<file path="config.mk">
export PLATFORM = ihp-sg13g2
export DESIGN_NAME = ex_result_demux
export DESIGN_NICKNAME = d
export VERILOG_FILES = /design/src/rtl/ex_result_demux.sv
export SDC_FILE = /design/constraint.sdc
export NUM_CORES = 1
export LEC_CHECK = 0
export BUFFER_PORTS_ARGS = -buffer_cell sg13g2_buf_2
export CELL_PAD_IN_SITES_DETAIL_PLACEMENT = 1
export CELL_PAD_IN_SITES_GLOBAL_PLACEMENT = 2
export CORE_AREA = 18 18 183 227
export CTS_CLUSTER_DIAMETER = 80
export DETAILED_ROUTE_END_ITERATION = 6
export DIE_AREA = 0 0 201 245
export GPL_TIMING_DRIVEN = 0
export PLACE_DENSITY_LB_ADDON = 0.1
export SLEW_MARGIN = 5
export SYNTH_ARGS = -nofsm -noshare
export SYNTH_HDL_FRONTEND = slang
export SYNTH_SLANG_ARGS = --single-unit
</file>
<file path="constraint.sdc">
create_clock -name clk -period 1.1 [get_ports clk]
set_input_delay 0.165 -clock clk [delete_from_list [all_inputs] [get_ports clk]]
set_output_delay 0.165 -clock clk [all_outputs]
set_load 0.1 [all_outputs]
</file>
<file path="src/rtl/ex_result_demux.sv">
// Purpose : routes execute-stage result words to one of two 2-entry FIFO output channels (A/B).
// Latency : 1 cycle from input handshake to X_valid; no combinational in-to-out data path.
// Backpres: in_ready drops when the queue picked by in_sel is full; a same-cycle pop does not free it.
//
// Ports:
//   clk, rst                    - clock, synchronous active-high reset
//   in_data/in_sel/in_valid     - result word, route (0 = A, 1 = B), qualifier
//   in_ready                    - word accepted this cycle (combinational)
//   a_data/a_valid/a_ready      - channel A stream
//   b_data/b_valid/b_ready      - channel B stream
//   a_count/b_count             - 16-bit delivered-word counters, present only with EX_DEMUX_CNT_EN
//
// Optional feature macro: EX_DEMUX_CNT_EN (delivered-word counters).

module ex_result_demux #(
  parameter int DATA_W = 32,
  parameter int DEPTH  = 2
) (
  input  logic              clk,
  input  logic              rst,
  input  logic [DATA_W-1:0] in_data,
  input  logic              in_sel,
  input  logic              in_valid,
  output logic              in_ready,
  output logic [DATA_W-1:0] a_data,
  output logic              a_valid,
  input  logic              a_ready,
  output logic [DATA_W-1:0] b_data,
  output logic              b_valid,
  input  logic              b_ready
`ifdef EX_DEMUX_CNT_EN
  ,
  output logic [15:0]       a_count,
  output logic [15:0]       b_count
`endif
);

  localparam int OCC_W = $clog2(DEPTH + 1);

  // The storage below is a fixed head/tail pair; other depths are not built.
  if (DEPTH != 2) begin : g_depth_chk
    $error("ex_result_demux supports DEPTH == 2 only");
  end

  // Index 0 is channel A, index 1 is channel B.
  logic [DATA_W-1:0] head [2];
  logic [DATA_W-1:0] tail [2];
  logic [OCC_W-1:0]  occ  [2];
  logic [1:0]        vld;
  logic [1:0]        has_room;
  logic [1:0]        push;
  logic [1:0]        pop;

  assign vld[0]      = (occ[0] != '0);
  assign vld[1]      = (occ[1] != '0);
  assign has_room[0] = (occ[0] < OCC_W'(DEPTH));
  assign has_room[1] = (occ[1] < OCC_W'(DEPTH));

  // Readiness looks only at the registered occupancy, so a full queue
  // never accepts a word even when it is being drained in the same cycle.
  assign in_ready = !rst && has_room[in_sel];

  assign push[0] = in_valid && in_ready && !in_sel;
  assign push[1] = in_valid && in_ready &&  in_sel;
  assign pop[0]  = vld[0] && a_ready;
  assign pop[1]  = vld[1] && b_ready;

  always_ff @(posedge clk) begin
    if (rst) begin
      for (int c = 0; c < 2; c++) begin
        head[c] <= '0;
        tail[c] <= '0;
        occ[c]  <= '0;
      end
    end else begin
      for (int c = 0; c < 2; c++) begin
        unique case ({push[c], pop[c]})
          2'b10: begin
            if (occ[c] == '0) head[c] <= in_data;
            else              tail[c] <= in_data;
            occ[c] <= occ[c] + 1'b1;
          end
          2'b01: begin
            // Draining the last entry leaves head untouched so the data
            // output keeps showing the word that just left.
            if (occ[c] == OCC_W'(2)) head[c] <= tail[c];
            occ[c] <= occ[c] - 1'b1;
          end
          2'b11: begin
            // Only reachable at occupancy 1: the new word replaces the
            // departing head directly.
            head[c] <= in_data;
          end
          default: ;
        endcase
      end
    end
  end

  assign a_data  = head[0];
  assign b_data  = head[1];
  assign a_valid = vld[0];
  assign b_valid = vld[1];

`ifdef EX_DEMUX_CNT_EN
  always_ff @(posedge clk) begin
    if (rst) begin
      a_count <= '0;
      b_count <= '0;
    end else begin
      // Free-running 16-bit counters, wrapping naturally at 65535.
      a_count <= a_count + 16'(pop[0]);
      b_count <= b_count + 16'(pop[1]);
    end
  end
`endif

endmodule

</file>
<file path="ihp-sg13g2_excerpts/config.mk">
# From ihp-sg13g2/config.mk (excerpt)
# The design's config.mk overrides what is set with ?=.
export DONT_USE_CELLS += \
sg13g2_lgcp_1 \
sg13g2_sighold \
sg13g2_slgcp_1 \
sg13g2_dfrbp_2
export MIN_ROUTING_LAYER    ?= Metal2
export MAX_ROUTING_LAYER    ?= Metal5
</file>
<file path="ihp-sg13g2_excerpts/tech.lef">
# From ihp-sg13g2/lef/sg13g2_tech.lef (excerpt)
LAYER Metal2
  TYPE ROUTING ;
  DIRECTION VERTICAL ;
  PITCH 0.48 ;
  WIDTH 0.20 ;
END Metal2
LAYER Metal3
  TYPE ROUTING ;
  DIRECTION HORIZONTAL ;
  PITCH 0.42 ;
  WIDTH 0.20 ;
END Metal3
LAYER Metal4
  TYPE ROUTING ;
  DIRECTION VERTICAL ;
  PITCH 0.48 ;
  WIDTH 0.20 ;
END Metal4
LAYER Metal5
  TYPE ROUTING ;
  DIRECTION HORIZONTAL ;
  PITCH 0.42 ;
  WIDTH 0.20 ;
END Metal5
# From ihp-sg13g2/lef/sg13g2_stdcell.lef (excerpt)
SITE CoreSite
  CLASS CORE ;
  SIZE 0.48 BY 3.78 ;
END CoreSite
</file>
<file path="ihp-sg13g2_excerpts/setRC.tcl">
# From ihp-sg13g2/setRC.tcl (excerpt)
# kohm/um and pF/um, for estimates until the routed wires are extracted.
set_layer_rc -layer Metal2 -resistance 2.53519E-03 -capacitance 1.69121E-04
set_layer_rc -layer Metal3 -resistance 1.54329E-03 -capacitance 1.82832E-04
set_layer_rc -layer Metal4 -resistance 6.31424E-04 -capacitance 1.66454E-04
set_layer_rc -layer Metal5 -resistance 6.84051E-04 -capacitance 8.57431E-05
set_wire_rc -signal -resistance 2.07259E-03 -capacitance 1.73072E-04
set_wire_rc -clock -resistance 2.48603E-03 -capacitance 1.44812E-04
</file>
<file path="ihp-sg13g2_excerpts/cells.lib">
/* An excerpt, not the whole library; the values are those that the flow read. Cells: for some kinds
   of gate, the type with the most instances after synthesis of the first run. It also covers part
   of the worst setup path after layout of the first run. Some of that path's arcs have their delay
   table, in full. Where several tables fit an arc's edges, the slowest sets its delay; tables that
   set no delay on this path are left out. Other cells, attributes and tables are omitted. */
/* ihp-sg13g2/lib/sg13g2_stdcell_typ_1p20V_25C.lib */
library (sg13g2_stdcell_typ_1p20V_25C) {
  delay_model : table_lookup;
  capacitive_load_unit (1,pf);
  leakage_power_unit : "1pW";
  time_unit : "1ns";
  voltage_unit : "1V";
  nom_temperature : 25;
  nom_voltage : 1.2;
  operating_conditions (sg13g2_stdcell_typ_1p20V_25C) {
    process : 1;
    temperature : 25;
    voltage : 1.2;
  }
  lu_table_template (TIMING_DELAY_7x7ds1) {
    variable_1 : input_net_transition;
    variable_2 : total_output_net_capacitance;
  }
  cell (sg13g2_a21oi_1) {
    area : 9.072;
    cell_leakage_power : 114.477;
    pin (Y) {
      direction : "output";
      function : "!((A1*A2)+B1)";
    }
    pin (A1) {
      direction : "input";
      capacitance : 0.00301392;
    }
    pin (A2) {
      direction : "input";
      capacitance : 0.00304949;
    }
    pin (B1) {
      direction : "input";
      capacitance : 0.00287829;
    }
  }
  cell (sg13g2_buf_2) {
    area : 9.072;
    pin (X) {
      direction : "output";
      function : "A";
      timing () {
        related_pin : "A";
        timing_sense : positive_unate;
        timing_type : combinational;
        cell_fall (TIMING_DELAY_7x7ds1) {
          index_1 ("0.0186, 0.0966, 0.174, 0.3294, 0.6408, 1.263, 2.5074");
          index_2 ("0.001, 0.0468, 0.078, 0.1296, 0.216, 0.36, 0.6");
          values ( \
            "0.0610477, 0.122568, 0.157706, 0.215185, 0.311077, 0.470558, 0.736255", \
            "0.0973287, 0.160149, 0.195372, 0.252816, 0.348678, 0.508213, 0.773823", \
            "0.121182, 0.185907, 0.221283, 0.278717, 0.374545, 0.533945, 0.799671", \
            "0.154834, 0.224317, 0.259635, 0.317004, 0.4127, 0.572011, 0.837483", \
            "0.200369, 0.278554, 0.314848, 0.371552, 0.466412, 0.625818, 0.890958", \
            "0.25536, 0.348347, 0.386094, 0.442896, 0.537948, 0.696205, 0.961124", \
            "0.323575, 0.436744, 0.478766, 0.539276, 0.635419, 0.794093, 1.05872" \
          );
        }
      }
    }
    pin (A) {
      direction : "input";
      capacitance : 0.00261926;
    }
  }
  cell (sg13g2_dfrbpq_1) {
    area : 48.9888;
    cell_leakage_power : 510.516;
    pin (Q) {
      direction : "output";
      function : "IQ";
    }
    pin (CLK) {
      direction : "input";
      capacitance : 0.00276968;
    }
    pin (D) {
      direction : "input";
      capacitance : 0.00141962;
    }
    pin (RESET_B) {
      direction : "input";
      capacitance : 0.00508666;
    }
    ff (IQ,IQN) {
      clear : "RESET_B'";
      clocked_on : "CLK";
      next_state : "D";
    }
  }
  cell (sg13g2_inv_1) {
    area : 5.4432;
    cell_leakage_power : 63.0032;
    pin (Y) {
      direction : "output";
      function : "!(A)";
    }
    pin (A) {
      direction : "input";
      capacitance : 0.00286745;
    }
  }
  cell (sg13g2_nand2_1) {
    area : 7.2576;
    cell_leakage_power : 81.2456;
    pin (Y) {
      direction : "output";
      function : "!(A*B)";
      timing () {
        related_pin : "B";
        timing_sense : negative_unate;
        timing_type : combinational;
        cell_fall (TIMING_DELAY_7x7ds1) {
          index_1 ("0.0186, 0.0966, 0.174, 0.3294, 0.6408, 1.263, 2.5074");
          index_2 ("0.001, 0.0234, 0.039, 0.0648, 0.108, 0.18, 0.3");
          values ( \
            "0.0350609, 0.128175, 0.191859, 0.297118, 0.473446, 0.766725, 1.25585", \
            "0.0596944, 0.16506, 0.229528, 0.335047, 0.5114, 0.805367, 1.2942", \
            "0.0739712, 0.196359, 0.264002, 0.370969, 0.547623, 0.84148, 1.33094", \
            "0.0923331, 0.247586, 0.323694, 0.43819, 0.618674, 0.913244, 1.40263", \
            "0.116725, 0.327295, 0.421046, 0.55329, 0.750662, 1.05624, 1.54838", \
            "0.151386, 0.445147, 0.56843, 0.735453, 0.970356, 1.31214, 1.83084", \
            "0.202186, 0.606791, 0.781096, 1.00635, 1.30755, 1.72415, 2.31785" \
          );
        }
      }
    }
    pin (A) {
      direction : "input";
      capacitance : 0.00288593;
    }
    pin (B) {
      direction : "input";
      capacitance : 0.00297812;
    }
  }
  cell (sg13g2_o21ai_1) {
    area : 9.072;
    cell_leakage_power : 126.64;
    pin (Y) {
      direction : "output";
      function : "!((A1+A2)*B1)";
      timing () {
        related_pin : "B1";
        timing_sense : negative_unate;
        timing_type : combinational;
        when : "(!A1 * A2)";
        cell_rise (TIMING_DELAY_7x7ds1) {
          index_1 ("0.0186, 0.0966, 0.174, 0.3294, 0.6408, 1.263, 2.5074");
          index_2 ("0.001, 0.0234, 0.039, 0.0648, 0.108, 0.18, 0.3");
          values ( \
            "0.0262113, 0.103863, 0.156151, 0.242507, 0.386914, 0.627693, 1.0289", \
            "0.049992, 0.147256, 0.200681, 0.287231, 0.43188, 0.672791, 1.0747", \
            "0.0625123, 0.18345, 0.241251, 0.329751, 0.474512, 0.715363, 1.11694", \
            "0.0802571, 0.241576, 0.311932, 0.411152, 0.56194, 0.803997, 1.20556", \
            "0.103777, 0.328262, 0.421662, 0.547293, 0.722422, 0.979961, 1.38616", \
            "0.13537, 0.446501, 0.576663, 0.744918, 0.972709, 1.28196, 1.72688", \
            "0.176977, 0.604649, 0.788552, 1.02673, 1.33513, 1.7471, 2.29607" \
          );
        }
      }
    }
    pin (A1) {
      direction : "input";
      capacitance : 0.00337155;
    }
    pin (A2) {
      direction : "input";
      capacitance : 0.0033406;
    }
    pin (B1) {
      direction : "input";
      capacitance : 0.00320963;
    }
  }
}
</file>
Cells and area after synthesis of the first run, for the excerpt's cell types.
Instances and area: dfrbpq_1 (count 132, total area 6466.5 um^2); inv_1 (count 100, total area 544.3 um^2); o21ai_1 (count 98, total area 889.1 um^2); nand2_1 (count 98, total area 711.2 um^2); a21oi_1 (count 70, total area 635.0 um^2); buf_2 (count 20, total area 181.4 um^2); types not in the excerpt (20) (count 166, total area 1936.5 um^2); all cells (count 684, total area 11364.1 um^2).

Slew, load and delay along the final worst setup path of the first run. Loads are pin plus wire capacitance. Wire resistance can move a delay away from a plain table lookup.

Path kind: register -> register. Launch clock arrival: 0.3748 ns.

Arc by arc: dfrbpq_2 (pins CLK to Q, edge in and out rise to fall, wire delay to the input 0.0000 ns, input slew 0.0229 ns, load capacitance 0.0172 pF, arc delay 0.1907 ns); buf_2 (pins A to X, edge in and out fall to fall, wire delay to the input 0.0003 ns, input slew 0.0391 ns, load capacitance 0.0099 pF, arc delay 0.0826 ns); or2_1 (pins A to X, edge in and out fall to fall, wire delay to the input 0.0001 ns, input slew 0.0283 ns, load capacitance 0.0151 pF, arc delay 0.1372 ns); nor3_2 (pins A to Y, edge in and out fall to rise, wire delay to the input 0.0002 ns, input slew 0.0630 ns, load capacitance 0.0070 pF, arc delay 0.1108 ns); buf_2 (pins A to X, edge in and out rise to rise, wire delay to the input 0.0001 ns, input slew 0.0935 ns, load capacitance 0.0185 pF, arc delay 0.1191 ns); buf_8 (pins A to X, edge in and out rise to rise, wire delay to the input 0.0004 ns, input slew 0.0498 ns, load capacitance 0.0186 pF, arc delay 0.0779 ns); buf_16 (pins A to X, edge in and out rise to rise, wire delay to the input 0.0002 ns, input slew 0.0239 ns, load capacitance 0.0792 pF, arc delay 0.0736 ns); buf_2 (pins A to X, edge in and out rise to rise, wire delay to the input 0.0002 ns, input slew 0.0325 ns, load capacitance 0.0196 pF, arc delay 0.0912 ns); buf_16 (pins A to X, edge in and out rise to rise, wire delay to the input 0.0003 ns, input slew 0.0501 ns, load capacitance 0.0207 pF, arc delay 0.0750 ns); buf_16 (pins A to X, edge in and out rise to rise, wire delay to the input 0.0003 ns, input slew 0.0206 ns, load capacitance 0.0205 pF, arc delay 0.0607 ns); nand2_1 (pins B to Y, edge in and out rise to fall, wire delay to the input 0.0003 ns, input slew 0.0191 ns, load capacitance 0.0042 pF, arc delay 0.0485 ns); o21ai_1 (pins B1 to Y, edge in and out fall to rise, wire delay to the input 0.0000 ns, input slew 0.0408 ns, load capacitance 0.0029 pF, arc delay 0.0399 ns).

Data arrival time: 1.4844 ns. Data required time: 1.3490 ns. Path slack: -0.1354 ns.

==> PnR_summary.wiki, run 1 <==
{| class="wikitable"
! Metric !! Value
|-
| Result of the run || finished with violations
|-
| Failing checks || max-fanout violations, negative setup slack
|-
| Setup clock skew after layout || about 0.018 ns
|-
| Final ANT Viol Nets || 0
|-
| Post-synthesis register bit count || 132
|-
| Worst-path fanout max || 6
|-
| Final setup violation count || 83
|-
| Vias in the first global route || 6,485
|-
| Metal4 wirelength from detailed routing || approximately 350 microns
|-
| RSZ-0062 raised after global routing || true
|-
| Clock input transition at the sequential cells of the worst setup and hold paths || roughly 0.03 ns
|-
| DRC violations left || 0
|-
| Critical path launch point type || register
|-
| IO Count || roughly 110
|-
| Initial core utilization || 33.2%
|-
| Clock tree root driver cell || sg13g2_buf_8
|-
| Post-route clock period utilization || 112%
|-
| Total track usage || around 8.2%
|-
| Die Y || 245 microns
|-
| Core region area || about 34,000 sq um
|-
| Power density normalized to cell area || a little over 800 nW/um^2
|-
| Data required time of the critical path || ~1.4 ns
|-
| Number of antenna violations at the first check in global routing || 0
|-
| Wire length of the first global-routing pass || around 46,000 microns
|-
| Level count of the clock H-tree || 5
|-
| Number of maximum-capacitance violations || 0
|-
| Number of different library cells in the post-synthesis netlist || 26
|-
| Post-DR vias/cell || about 5.4
|-
| Most common cell after layout, fill and taps aside || sg13g2_tiehi
|-
| P&R area growth vs syn || 56.5%
|-
| Hold violation total from the final report || 0
|-
| Number of iterations in the first detailed-routing pass || 4
|-
| Number of max-fanout violations in the final report || 1
|-
| Category of the critical setup timing path || register to register
|-
| IO Port Bufs || between 100 and 150
|-
| Number of design-rule violations left by the first detailed-router iteration || approximately 300
|-
| Number of standard-cell rows in the floorplan || 55
|-
| Data arrival time of the critical path || ~1.5 ns
|-
| Highest-count cells in the layout ignoring fill and taps || 132 x sg13g2_tiehi, 128 x sg13g2_dfrbpq_1, 119 x sg13g2_buf_2
|-
| Total global routing overflow || 0
|-
| Non-Filler Instances || 1,095
|-
| Worst rel slew slack || 91.0%
|-
| Syn Inst Count || a little under 700
|-
| Metal2 routed wirelength after detailed routing || 17,900 microns
|-
| Final layout net count || 1,131
|-
| Antenna Cells || 0
|-
| Worst setup slack after layout || -0.135 ns
|-
| Number of warnings printed during yosys synthesis || 1
|-
| Crit end category || register
|-
| Tapcells || 0
|-
| Total length of routed Metal3 wires || ~13,000 microns
|-
| Final period demand of the worst path || ~1.2 ns
|-
| Via count of the routed design || around 5.9k
|-
| Post-synthesis instance area || roughly 11,000 sq um
|-
| Cell count after placement || between 900 and 1k
|-
| Sequential element share of the synthesized area || a little under three fifths
|-
| Final RePlAce weighted congestion || just under 0.5
|-
| Total power || roughly 0.015 W
|-
| Half-perimeter wire length after detailed placement || approximately 23,000 microns
|-
| Number of buffers on the longest clock path || 3
|-
| Die Wd || roughly 200 microns
|-
| Die Footprint || between 40,000 and 50,000 sq um
|-
| Max-slew violation count || 0
|-
| Hold crit path type || input port to register
|-
| Share of cells above drive strength 1 || approximately 28%
|-
| Worst vdd rail ir drop || roughly 18,000 uV
|-
| TritonCTS clock tree || built
|-
| Post-synthesis average cell area || 16.6 sq um
|-
| P_leak || 1090 nW
|-
| Highest attainable clock frequency || about 800 MHz
|-
| TritonCTS sink count || around 130
|-
| Transition at the pin with the smallest max-transition slack || roughly 0.23 ns
|-
| Insertion delay to the later sink of the worst-skew pair || around 0.38 ns
|-
| Avg WL per Cell || about 28 microns
|-
| Number of CTS-inserted buffers || between 40 and 50
|-
| Final WL || roughly 31,000 microns
|-
| Pin count of the biggest net entering global routing || 17
|}
-- cell type report --
| cell class | count | area [sq um] |
|---|---|---|
| Buffer | 50 | 1030 |
| Clock buffer | 49 | 1500 |
| Clock inverter | 4 | 21.8 |
| Fill cell | 2244 | 16400 |
| Inverter | 100 | 546 |
| Multi-Input combinational cell | 393 | 3810 |
| Sequential cell | 132 | 6470 |
| Tie cell | 132 | 958 |
| Timing Repair Buffer | 235 | 3440 |
-- routing by layer --
metal	GRT usage (%)	vias to the layer above	share of wire [%]
Metal1	-	3095	-
Metal2	21.3	2713	58
Metal3	12.2	52	41
Metal4	0.0950	2	1.1
Metal5	0	-	0.0065
-- critical path, stage by stage, from the launching register on --
cell	delay [ns]
sg13g2_dfrbpq_2	0.19
sg13g2_buf_2	0.08
sg13g2_or2_1	0.14
sg13g2_nor3_2	0.11
sg13g2_buf_2	0.12
sg13g2_buf_8	0.08
sg13g2_buf_16	0.07
sg13g2_buf_2	0.09
sg13g2_buf_16	0.08
sg13g2_buf_16	0.06
sg13g2_nand2_1	0.05
sg13g2_o21ai_1	0.04
-- cells by family after synthesis --
kind of cell    Yosys count  synth area share [%]
compound gates          235                  20.9
simple gates            158                  10.8
buf+inv                 158                  11.4
other cells               1                0.0639
flops                   132                  56.9
-- registers in the layout (all words and copies together), names as in the netlist --
| register | flops |
|---|---|
| tail | 64 |
| occ | 4 |
| head | 64 |
-- power by group --
group | switching, W | internal, W
sequential | 0.0000733 | 0.00674
clock | 0.00179 | 0.00432
combinational | 0.00109 | 0.000594
-- metrics by stage --
| stage | setup slack, ns | area, sq um | utilization, % | TNS [ns] | hold WS [ns] |
|---|---|---|---|---|---|
| global placement | -0.140 | 13300 | 38.7 | -11.94 | 0.288 |
| floorplan | 0.0380 | 12300 | - | 0 | 0.261 |
| finish | -0.135 | 17800 | 52.0 | -3.98 | 0.0276 |
| detailed placement | -0.449 | 13600 | 39.7 | -37.62 | 0.289 |
| global route | -0.196 | 17800 | 52.0 | -12.61 | 0.0326 |
| CTS | -0.101 | 17000 | 49.6 | -4.17 | 0.0158 |
-- path summary, 6_finish.rpt --
kind	depth (start not counted)	end	slack, ns	start
worst min-delay path	3	tail[0][11]$_DFFE_PP_	0.03	in_data[11]
worst min register to register	2	head[1][5]$_DFFE_PP_	0.30	head[1][5]$_DFFE_PP_
worst max register to register	11	tail[0][23]$_DFFE_PP_	-0.14	occ[0][1]$_SDFFCE_PN0P_
worst max-delay path	11	tail[0][23]$_DFFE_PP_	-0.14	occ[0][1]$_SDFFCE_PN0P_
-- cells in the mapped netlist --
library cell | instances | area [sq um]
sg13g2_buf_2 | 20 | 181
sg13g2_inv_1 | 100 | 544
sg13g2_buf_4 | 4 | 58.1
sg13g2_o21ai_1 | 98 | 889
sg13g2_and3_1 | 1 | 12.7
sg13g2_a21oi_1 | 70 | 635
sg13g2_nand2b_1 | 6 | 54.4
sg13g2_or2_1 | 4 | 36.3
sg13g2_nand2_1 | 98 | 711
sg13g2_nand2b_2 | 2 | 29.0
sg13g2_and2_1 | 1 | 9.07
sg13g2_nor3_1 | 3 | 27.2
sg13g2_nor2_1 | 35 | 254
sg13g2_buf_1 | 22 | 160
sg13g2_nor3_2 | 2 | 32.7
sg13g2_nor2b_2 | 1 | 12.7
sg13g2_dfrbpq_1 | 132 | 6470
sg13g2_a221oi_1 | 32 | 464
sg13g2_nor2_2 | 1 | 10.9
sg13g2_a22oi_1 | 34 | 369
sg13g2_buf_8 | 9 | 212
sg13g2_and2_2 | 1 | 10.9
sg13g2_nor2b_1 | 3 | 27.2
sg13g2_buf_16 | 3 | 136
sg13g2_a21o_1 | 1 | 12.7
sg13g2_tiehi | 1 | 7.26
-- timing repair --
item,4_1_cts,5_1_grt
endpoints found under the setup margin,131,128
setup buffers,34,22
hold buffers,31,0
gates resized for setup,165,73
endpoints found under the hold margin,58,0
pin swaps,36,47
Power figures use the tool's default switching activity.
==> run 2, diff against run 1 <==
Settings changed: SKIP_LAST_GASP set to 1.
==> run 2 against run 1 <==
Effect of this change: the flow still finishes with violations (max-fanout violations, negative setup slack); clock power about the same; sequential share of layout area increased by 0.082 points; cell count increased by 0.18%; critical path type unchanged; highest routed layer is now Metal4; register-to-register slack about the same; total power about the same; die area unchanged; via count increased by 0.14%.
==> PnR_summary.wiki, run 2 (synthesized netlist as in run 1, its figures left out) <==
{| class="wikitable"
! Metric !! Value
|-
| Result of the run || finished with violations
|-
| Failing checks || max-fanout violations, negative setup slack
|-
| # fillers || 2,244
|-
| Setup slack of the worst register-to-register path || -0.13 ns
|-
| Max-slew violation count || 0
|-
| Final WL || just over 30,000 microns
|-
| Die Wd || roughly 200 microns
|-
| Post-DR vias/cell || roughly 5.4
|-
| RSZ-0062 raised after global routing || true
|-
| Worst Hold Path Cells || 3
|-
| Highest-count cells in the layout ignoring fill and taps || 132 x sg13g2_tiehi, 128 x sg13g2_dfrbpq_1, 119 x sg13g2_buf_2
|-
| Vias in the first global route || between 6k and 7k
|-
| Final RePlAce weighted congestion || a little under 0.5
|-
| Clock input transition at the sequential cells of the worst setup and hold paths || 0.02 ns
|-
| Kind of cell adding the most delay to the critical path || buffers and inverters
|-
| Stage delay of the slowest cell on the critical path || approximately 0.19 ns
|-
| Beginning of the worst register-to-register path || occ[0][1]$_SDFFCE_PN0P_
|-
| Data arrival time of the critical path || roughly 1.5 ns
|-
| Critical path buffer and inverter count || 7
|-
| Avg WL per Cell || about 28 microns
|-
| Crit end category || register
|-
| Total track usage || under 10%
|-
| Critical path launch point type || register
|-
| Power density normalized to cell area || 822 nW/um^2
|-
| Final period demand of the worst path || 1.23 ns
|-
| Worst-path fanout max || 8
|-
| Number of standard-cell rows in the floorplan || 55
|-
| Number of iterations in the first detailed-routing pass || 4
|-
| Half-perimeter wire length after detailed placement || around 23,000 microns
|-
| Worst reg2reg endpoint || tail[0][0]$_DFFE_PP_
|-
| Highest attainable clock frequency || between 800 and 900 MHz
|-
| Setup clock skew after layout || ~0.018 ns
|-
| IO Count || between 100 and 150
|-
| Data required time of the critical path || around 1.4 ns
|-
| Number of max-fanout violations in the final report || 1
|-
| Worst rel slew slack || 91.0%
|-
| Wire length of the first global-routing pass || between 40,000 and 50,000 microns
|-
| Most common cell after layout, fill and taps aside || sg13g2_tiehi
|-
| Standard cell with the maximum stage delay on the critical path || sg13g2_dfrbpq_2
|-
| Clock tree root driver cell || sg13g2_buf_8
|-
| Number of maximum-capacitance violations || 0
|-
| Path depth of the worst reg2reg path || 10
|-
| Cell Chain, Critical Path || buf_2 -> or2_1 -> nor3_2 -> buf_2 -> buf_8 -> buf_16 -> buf_1 -> buf_8 -> buf_8 -> o21ai_1
|-
| Number of antenna violations at the first check in global routing || 0
|-
| Final layout net count || roughly 1.1k
|-
| Final Core Density || a little over 50%
|-
| Min-Delay Startpoint || in_data[11]
|-
| Post-route clock period utilization || 111%
|-
| Hold crit path type || input port to register
|-
| Area of the multi-input gates || around 3800 sq um
|-
| P&R area growth vs syn || 56.1%
|-
| Number of CTS-inserted buffers || between 40 and 50
|-
| Tapcells || 0
|-
| Level count of the clock H-tree || 5
|-
| Initial core utilization || about a third
|-
| Accumulated negative setup slack || -4.03 ns
|-
| Core region area || between 30,000 and 40,000 sq um
|-
| Pre-CTS WS || -0.449 ns
|-
| IO Port Bufs || just over 100
|-
| Number of buffers on the longest clock path || 3
|-
| Final ANT Viol Nets || 0
|-
| Die Footprint || between 40,000 and 50,000 sq um
|-
| P_leak || 1100 nW
|-
| Metal4 wirelength from detailed routing || a little over 300 microns
|-
| Sequential cell area in the final layout || about 6500 sq um
|-
| Total power || ~0.015 W
|-
| TritonCTS clock tree || built
|-
| Hold violation total from the final report || 0
|-
| Insertion delay to the later sink of the worst-skew pair || ~0.38 ns
|-
| Cell occurring most often along the worst timing path || sg13g2_buf_8
|-
| Pin count of the biggest net entering global routing || 17
|-
| Total global routing overflow || 0
|-
| Total length of routed Metal3 wires || between 10,000 and 15,000 microns
|-
| Category of the critical setup timing path || register to register
|-
| Share of cells above drive strength 1 || 28.4%
|-
| Via count of the routed design || 5,870
|-
| DRC violations left || 0
|-
| Antenna Cells || 0
|-
| Worst setup slack after layout || -0.126 ns
|-
| Die Y || between 200 and 250 microns
|-
| TritonCTS sink count || 132
|-
| Number of design-rule violations left by the first detailed-router iteration || ~300
|-
| Metal2 routed wirelength after detailed routing || about 18,000 microns
|-
| Endpoint with the worst hold slack || tail[0][11]$_DFFE_PP_
|-
| Transition at the pin with the smallest max-transition slack || ~0.23 ns
|-
| Final setup violation count || 87
|-
| Critical path depth || 10
|-
| Worst vdd rail ir drop || roughly 18,000 uV
|-
| Registers with the most flip-flops || head: 64 flops, tail: 64 flops, occ: 4 flops
|}
run 2: tightest hold or removal path: cells and delay by family:
kind	cells	cell delay (ns)
compound gates	1	0.05
simple gates	1	0.04
buf+inv	1	0.10
run 2: stage by stage:
step | std cells | hold slack (ns) | area, sq um
finish | 1097 | 0.0267 | 17700
CTS | 1078 | 0.0158 | 16900
detailed placement | 965 | 0.289 | 13600
floorplan | 815 | 0.261 | 12300
global placement | 918 | 0.288 | 13300
global route | 1097 | 0.0426 | 17700
run 2: power by group:
group          internal (W)  switching [W]  total (W)
registers           0.00674      0.0000737    0.00682
logic              0.000589        0.00108    0.00167
clock network       0.00432        0.00178    0.00610
run 2: final cells by class:
cell class | instances | area share [%]
sequential | 132 | 36.5
multi-input combinational | 393 | 21.5
timing repair buffer | 237 | 19.0
clock buffer | 49 | 8.48
buffer | 50 | 5.94
tie | 132 | 5.40
inverter | 100 | 3.08
clock inverter | 4 | 0.123
run 2: worst max path at each step:
stage,startpoint,end,slack (ns)
3_3_place_gp,in_sel,head[0][16]$_SDFFCE_PN0P_,-0.14
4_1_cts,occ[0][1]$_SDFFCE_PN0P_,in_ready,-0.10
5_1_grt,occ[0][1]$_SDFFCE_PN0P_,tail[0][21]$_DFFE_PP_,-0.22
3_5_place_dp,rst,tail[0][16]$_DFFE_PP_,-0.45
6_report,occ[0][1]$_SDFFCE_PN0P_,tail[0][0]$_DFFE_PP_,-0.13
2_1_floorplan,occ[0][1]$_SDFFCE_PN0P_,head[0][10]$_SDFFCE_PN0P_,0.04
run 2: metal layers:
metal	share of wire (%)	global-route usage, %	vias up
Metal1	-	-	3098
Metal2	58	21.3	2718
Metal3	41	12.2	54
Metal4	0.99	0.0950	0
Metal5	0	0	-
run 2: repair_timing:
action	CTS	global route
cloned	0	0
resized for setup	154	83
pin swaps	31	51
setup buffers	34	23
setup endpoints to repair	131	128
hold buffers	31	0
endpoints found under the hold margin	59	0
==> run 3, diff against run 2 <==
Settings changed: ABC_AREA set to 1, CORE_AREA 18 18 183 227 to 18 18 199 246, DIE_AREA 0 0 201 245 to 0 0 217 264.
==> run 3 against run 2 <==
Effect of this change: the run still ends with max-fanout violations, negative setup slack unresolved; maximum frequency is 18% lower; via count is 15% higher; setup slack worse by 0.28 ns; utilization down 0.21 points; flip-flop and latch count did not move; non-clock buffer count rose by 16; clock-buffer cell count stayed put; global-route usage is 0.056 points higher; register-to-register slack worse by 0.28 ns; sequential share of layout area decreased by 5.9 points.
==> PnR_summary.wiki, run 3 <==
{| class="wikitable"
! Metric !! Value
|-
| Final WL || about 35,000 microns
|-
| Worst setup slack after layout || -0.402 ns
|-
| Number of max-fanout violations in the final report || 1
|-
| Failing checks || max-fanout violations, negative setup slack
|-
| Wire length of the first global-routing pass || about 54,000 microns
|-
| Worst reg2reg endpoint || head[1][25]$_DFFE_PP_
|-
| Setup crit start || occ[1][1]$_DFFE_PP_
|-
| Beginning of the worst register-to-register path || occ[1][1]$_DFFE_PP_
|-
| Antenna Cells || 0
|-
| Final RePlAce weighted congestion || 0.506
|-
| Power density normalized to cell area || roughly 960 nW/um^2
|-
| Insertion delay to the later sink of the worst-skew pair || around 0.37 ns
|-
| Syn Inst Count || between 900 and 1k
|-
| Tapcells || 0
|-
| Area share of the largest cell type after synthesis || 47.5%
|-
| Sequential cell area in the final layout || between 6000 and 7000 sq um
|-
| Number of iterations in the first detailed-routing pass || 4
|-
| RSZ-0062 raised after global routing || true
|-
| Number of antenna violations at the first check in global routing || 0
|-
| Max-slew violation count || 0
|-
| Total global routing overflow || 0
|-
| Registers with the most flip-flops || head: 64 flops, tail: 64 flops, occ: 4 flops
|-
| Category of the critical setup timing path || register to register
|-
| P&R area growth vs syn || 55.1%
|-
| Critical path launch point type || register
|-
| Die Wd || ~220 microns
|-
| Most frequently used flop master after synthesis || sg13g2_dfrbpq_1
|-
| Final ANT Viol Nets || 0
|-
| Pin count of the biggest net entering global routing || 17
|-
| Kind of cell adding the most delay to the critical path || simple AND/OR/NAND/NOR gates
|-
| Clock tree root driver cell || sg13g2_buf_8
|-
| Clock input transition at the sequential cells of the worst setup and hold paths || ~0.03 ns
|-
| Busiest layer in global routing || Metal2
|-
| Standard cell with the maximum stage delay on the critical path || sg13g2_dfrbpq_2
|-
| Post-DR vias/cell || 5.08
|-
| Non-Filler Instances || roughly 1.3k
|-
| Worst-path fanout max || 8
|-
| Post-synthesis register bit count || roughly 130
|-
| Final period demand of the worst path || 1.50 ns
|-
| DRC violations left || 0
|-
| Metal3 usage || roughly an eighth
|-
| P_leak || between 1000 and 1500 nW
|-
| Highest-count cells in the layout ignoring fill and taps || 162 x sg13g2_o21ai_1, 132 x sg13g2_nand2_1, 132 x sg13g2_tiehi
|-
| Metal2 Resource Use GR || about a fifth
|-
| Data required time of the critical path || between 1 and 1.5 ns
|-
| Vias in the first global route || between 7k and 8k
|-
| IO Count || ~110
|-
| Share of cells above drive strength 1 || approximately 37%
|-
| Dominant cell type by area after synthesis || sg13g2_dfrbpq_1
|-
| Via count of the routed design || between 6k and 7k
|-
| Endpoint of the worst setup timing path || head[1][25]$_DFFE_PP_
|-
| Metal4 GRT Util || 0.117%
|-
| Half-perimeter wire length after detailed placement || around 26,000 microns
|-
| Number of design-rule violations left by the first detailed-router iteration || 297
|-
| Number of buffers on the longest clock path || 3
|-
| Hold slack || between 0.007 and 0.008 ns
|-
| Leading cell types by count after synthesis || 202 x sg13g2_nand2_1, 162 x sg13g2_o21ai_1, 132 x sg13g2_dfrbpq_1
|-
| TritonCTS sink count || about 130
|-
| Sequential element share of the synthesized area || a little under half
|-
| IO Port Bufs || slightly above 100
|-
| Path depth of the worst reg2reg path || 14
|-
| Crit end category || register
|-
| Cell types occupying the most area after synthesis || sg13g2_dfrbpq_1 47%, sg13g2_o21ai_1 11%, sg13g2_nand2_1 11%
|-
| Most common cell after layout, fill and taps aside || sg13g2_o21ai_1
|-
| Final setup violation count || 134
|-
| Cell occurring most often along the worst timing path || sg13g2_buf_16
|-
| Setup clock skew after layout || around 0.0083 ns
|-
| Worst vdd rail ir drop || 16,100 uV
|-
| Die Y || around 260 microns
|-
| Die Footprint || approximately 57,000 sq um
|-
| Hold violation total from the final report || 0
|-
| Result of the run || finished with violations
|-
| TritonCTS clock tree || built
|-
| Avg WL per Cell || ~27 microns
|-
| Hold crit path type || input port to register
|-
| Post-synthesis instance area || 13,600 sq um
|-
| Critical path depth || 14
|-
| Core region area || a little over 40,000 sq um
|-
| Worst rel slew slack || around nine tenths
|-
| Number of maximum-capacitance violations || 0
|-
| Final layout net count || 1,364
|-
| Cell Chain, Critical Path || nand2_2 -> nand2_2 -> nor3_2 -> nand3_1 -> buf_4 -> buf_16 -> buf_16 -> buf_16 -> buf_16 -> o21ai_1 -> nand2_1 -> nand2_2 -> nor2_2 -> nor2b_2
|-
| Post-synthesis average cell area || 15.1 sq um
|-
| Transition at the pin with the smallest max-transition slack || 0.247 ns
|-
| Level count of the clock H-tree || 5
|-
| Critical path buffer and inverter count || 5
|-
| Number of CTS-inserted buffers || 49
|-
| Area of the multi-input gates || ~5700 sq um
|-
| Data arrival time of the critical path || 1.76 ns
|-
| # fillers || approximately 2.7k
|-
| Setup slack of the worst register-to-register path || -0.40 ns
|-
| Post-route clock period utilization || 137%
|-
| Cell count after placement || between 1k and 1.5k
|-
| Highest attainable clock frequency || roughly 670 MHz
|-
| Most frequent cell after synthesis || sg13g2_nand2_1
|-
| Stage delay of the slowest cell on the critical path || 0.19 ns
|-
| Number of warnings printed during yosys synthesis || 1
|-
| Number of standard-cell rows in the floorplan || 60
|-
| Number of different library cells in the post-synthesis netlist || 27
|-
| Total track usage || around 8.3%
|-
| Initial core utilization || roughly a third
|}
## run 3: cell count changes in the layout (fill, tap and decap cells not counted), sizes merged, moves of 3 or more
| cell | before | now |
|---|---|---|
| a22oi | 34 | 0 |
| inv | 104 | 110 |
| nor2b | 4 | 34 |
| o21ai | 98 | 162 |
| dlygate4sd3 | 31 | 26 |
| a21oi | 70 | 2 |
| buf | 305 | 326 |
| nand2 | 98 | 208 |
| nand2b | 8 | 33 |
| a221oi | 32 | 0 |
| nand4 | 0 | 3 |
| nor2 | 36 | 82 |
| nand3 | 0 | 70 |
| or2 | 4 | 0 |
## run 3: kinds of logic (layout without fill, tap and decap cells)
kind of cell / count (synthesis) / count (layout) / share of synthesized area (%)
other cells: 1 / 132 / 0.0533
buf+inv: 170 / 462 / 13.8
compound gates: 164 / 164 / 10.9
flops: 132 / 132 / 47.5
simple gates: 435 / 435 / 27.5
xor+xnor: 3 / 3 / 0.320
## run 3: layout make-up
class | instances | area share (%)
plain buffers | 58 | 7.49
clock buffers | 49 | 7.12
clock inverters | 4 | 0.103
inverters | 106 | 3.06
multi-input cells | 602 | 27.0
flip-flops and latches | 132 | 30.6
tie cells | 132 | 4.53
repair buffers | 245 | 20.0
## run 3: timing repair
| action | CTS | global route |
|---|---|---|
| endpoints found under the hold margin | 46 | 0 |
| pin swaps | 64 | 62 |
| setup endpoints to repair | 133 | 135 |
| hold buffers | 26 | 0 |
| gates resized for setup | 291 | 84 |
| setup buffers | 67 | 23 |
## run 3: metal layers
layer / vias to the layer above / share of wire [%] / wire (microns)
Metal1: 3682 / - / -
Metal2: 2979 / 56 / 20000
Metal3: 77 / 42 / 14700
Metal4: 2 / 1.9 / 654
Metal5: - / 0.042 / 15
## run 3: power by group
group / switching, W / internal, W / total [W]
Sequential: 0.000267 / 0.00749 / 0.00776
Combinational: 0.00363 / 0.00271 / 0.00634
Clock: 0.00183 / 0.00432 / 0.00615
Total: 0.00573 / 0.0145 / 0.0202
## run 3: worst min-delay path, delay by kind of cell
kind                   cells  cell delay [ns]
buffers and inverters      1             0.08
AND/OR/NAND/NOR            1             0.05
AO/OA/AOI/OAI              1             0.04
## run 3: worst min-delay path by stage
stage | endpoint | start | slack [ns] | cells after the start
2_1_floorplan | tail[0][32]$_DFFE_PP_ | in_data[0] | 0.27 | 2
3_3_place_gp | head[0][2]$_SDFFCE_PN0P_ | head[0][2]$_SDFFCE_PN0P_ | 0.28 | 2
3_5_place_dp | head[0][31]$_SDFFCE_PN0P_ | head[0][31]$_SDFFCE_PN0P_ | 0.28 | 2
4_1_cts | tail[0][1]$_DFFE_PP_ | in_data[1] | 0.0008 | 3
5_1_grt | tail[0][1]$_DFFE_PP_ | in_data[1] | 0.0004 | 3
6_report | tail[0][1]$_DFFE_PP_ | in_data[1] | 0.008 | 3
## run 3: metrics by stage
stage / setup slack (ns) / power [W] / area, sq um / util, % / setup TNS (ns)
6_report: -0.402 / 0.0202 / 21100 / 51.6 / -40.15
5_1_grt: -0.478 / 0.0211 / 21100 / 51.6 / -54.67
4_1_cts: -0.449 / 0.0201 / 20500 / 50.2 / -45.63
3_5_place_dp: -0.954 / 0.0128 / 16100 / 39.3 / -94.59
3_3_place_gp: -0.379 / 0.0126 / 15700 / 38.3 / -37.28
2_1_floorplan: -0.0819 / 0.0116 / 14800 / - / -5.21
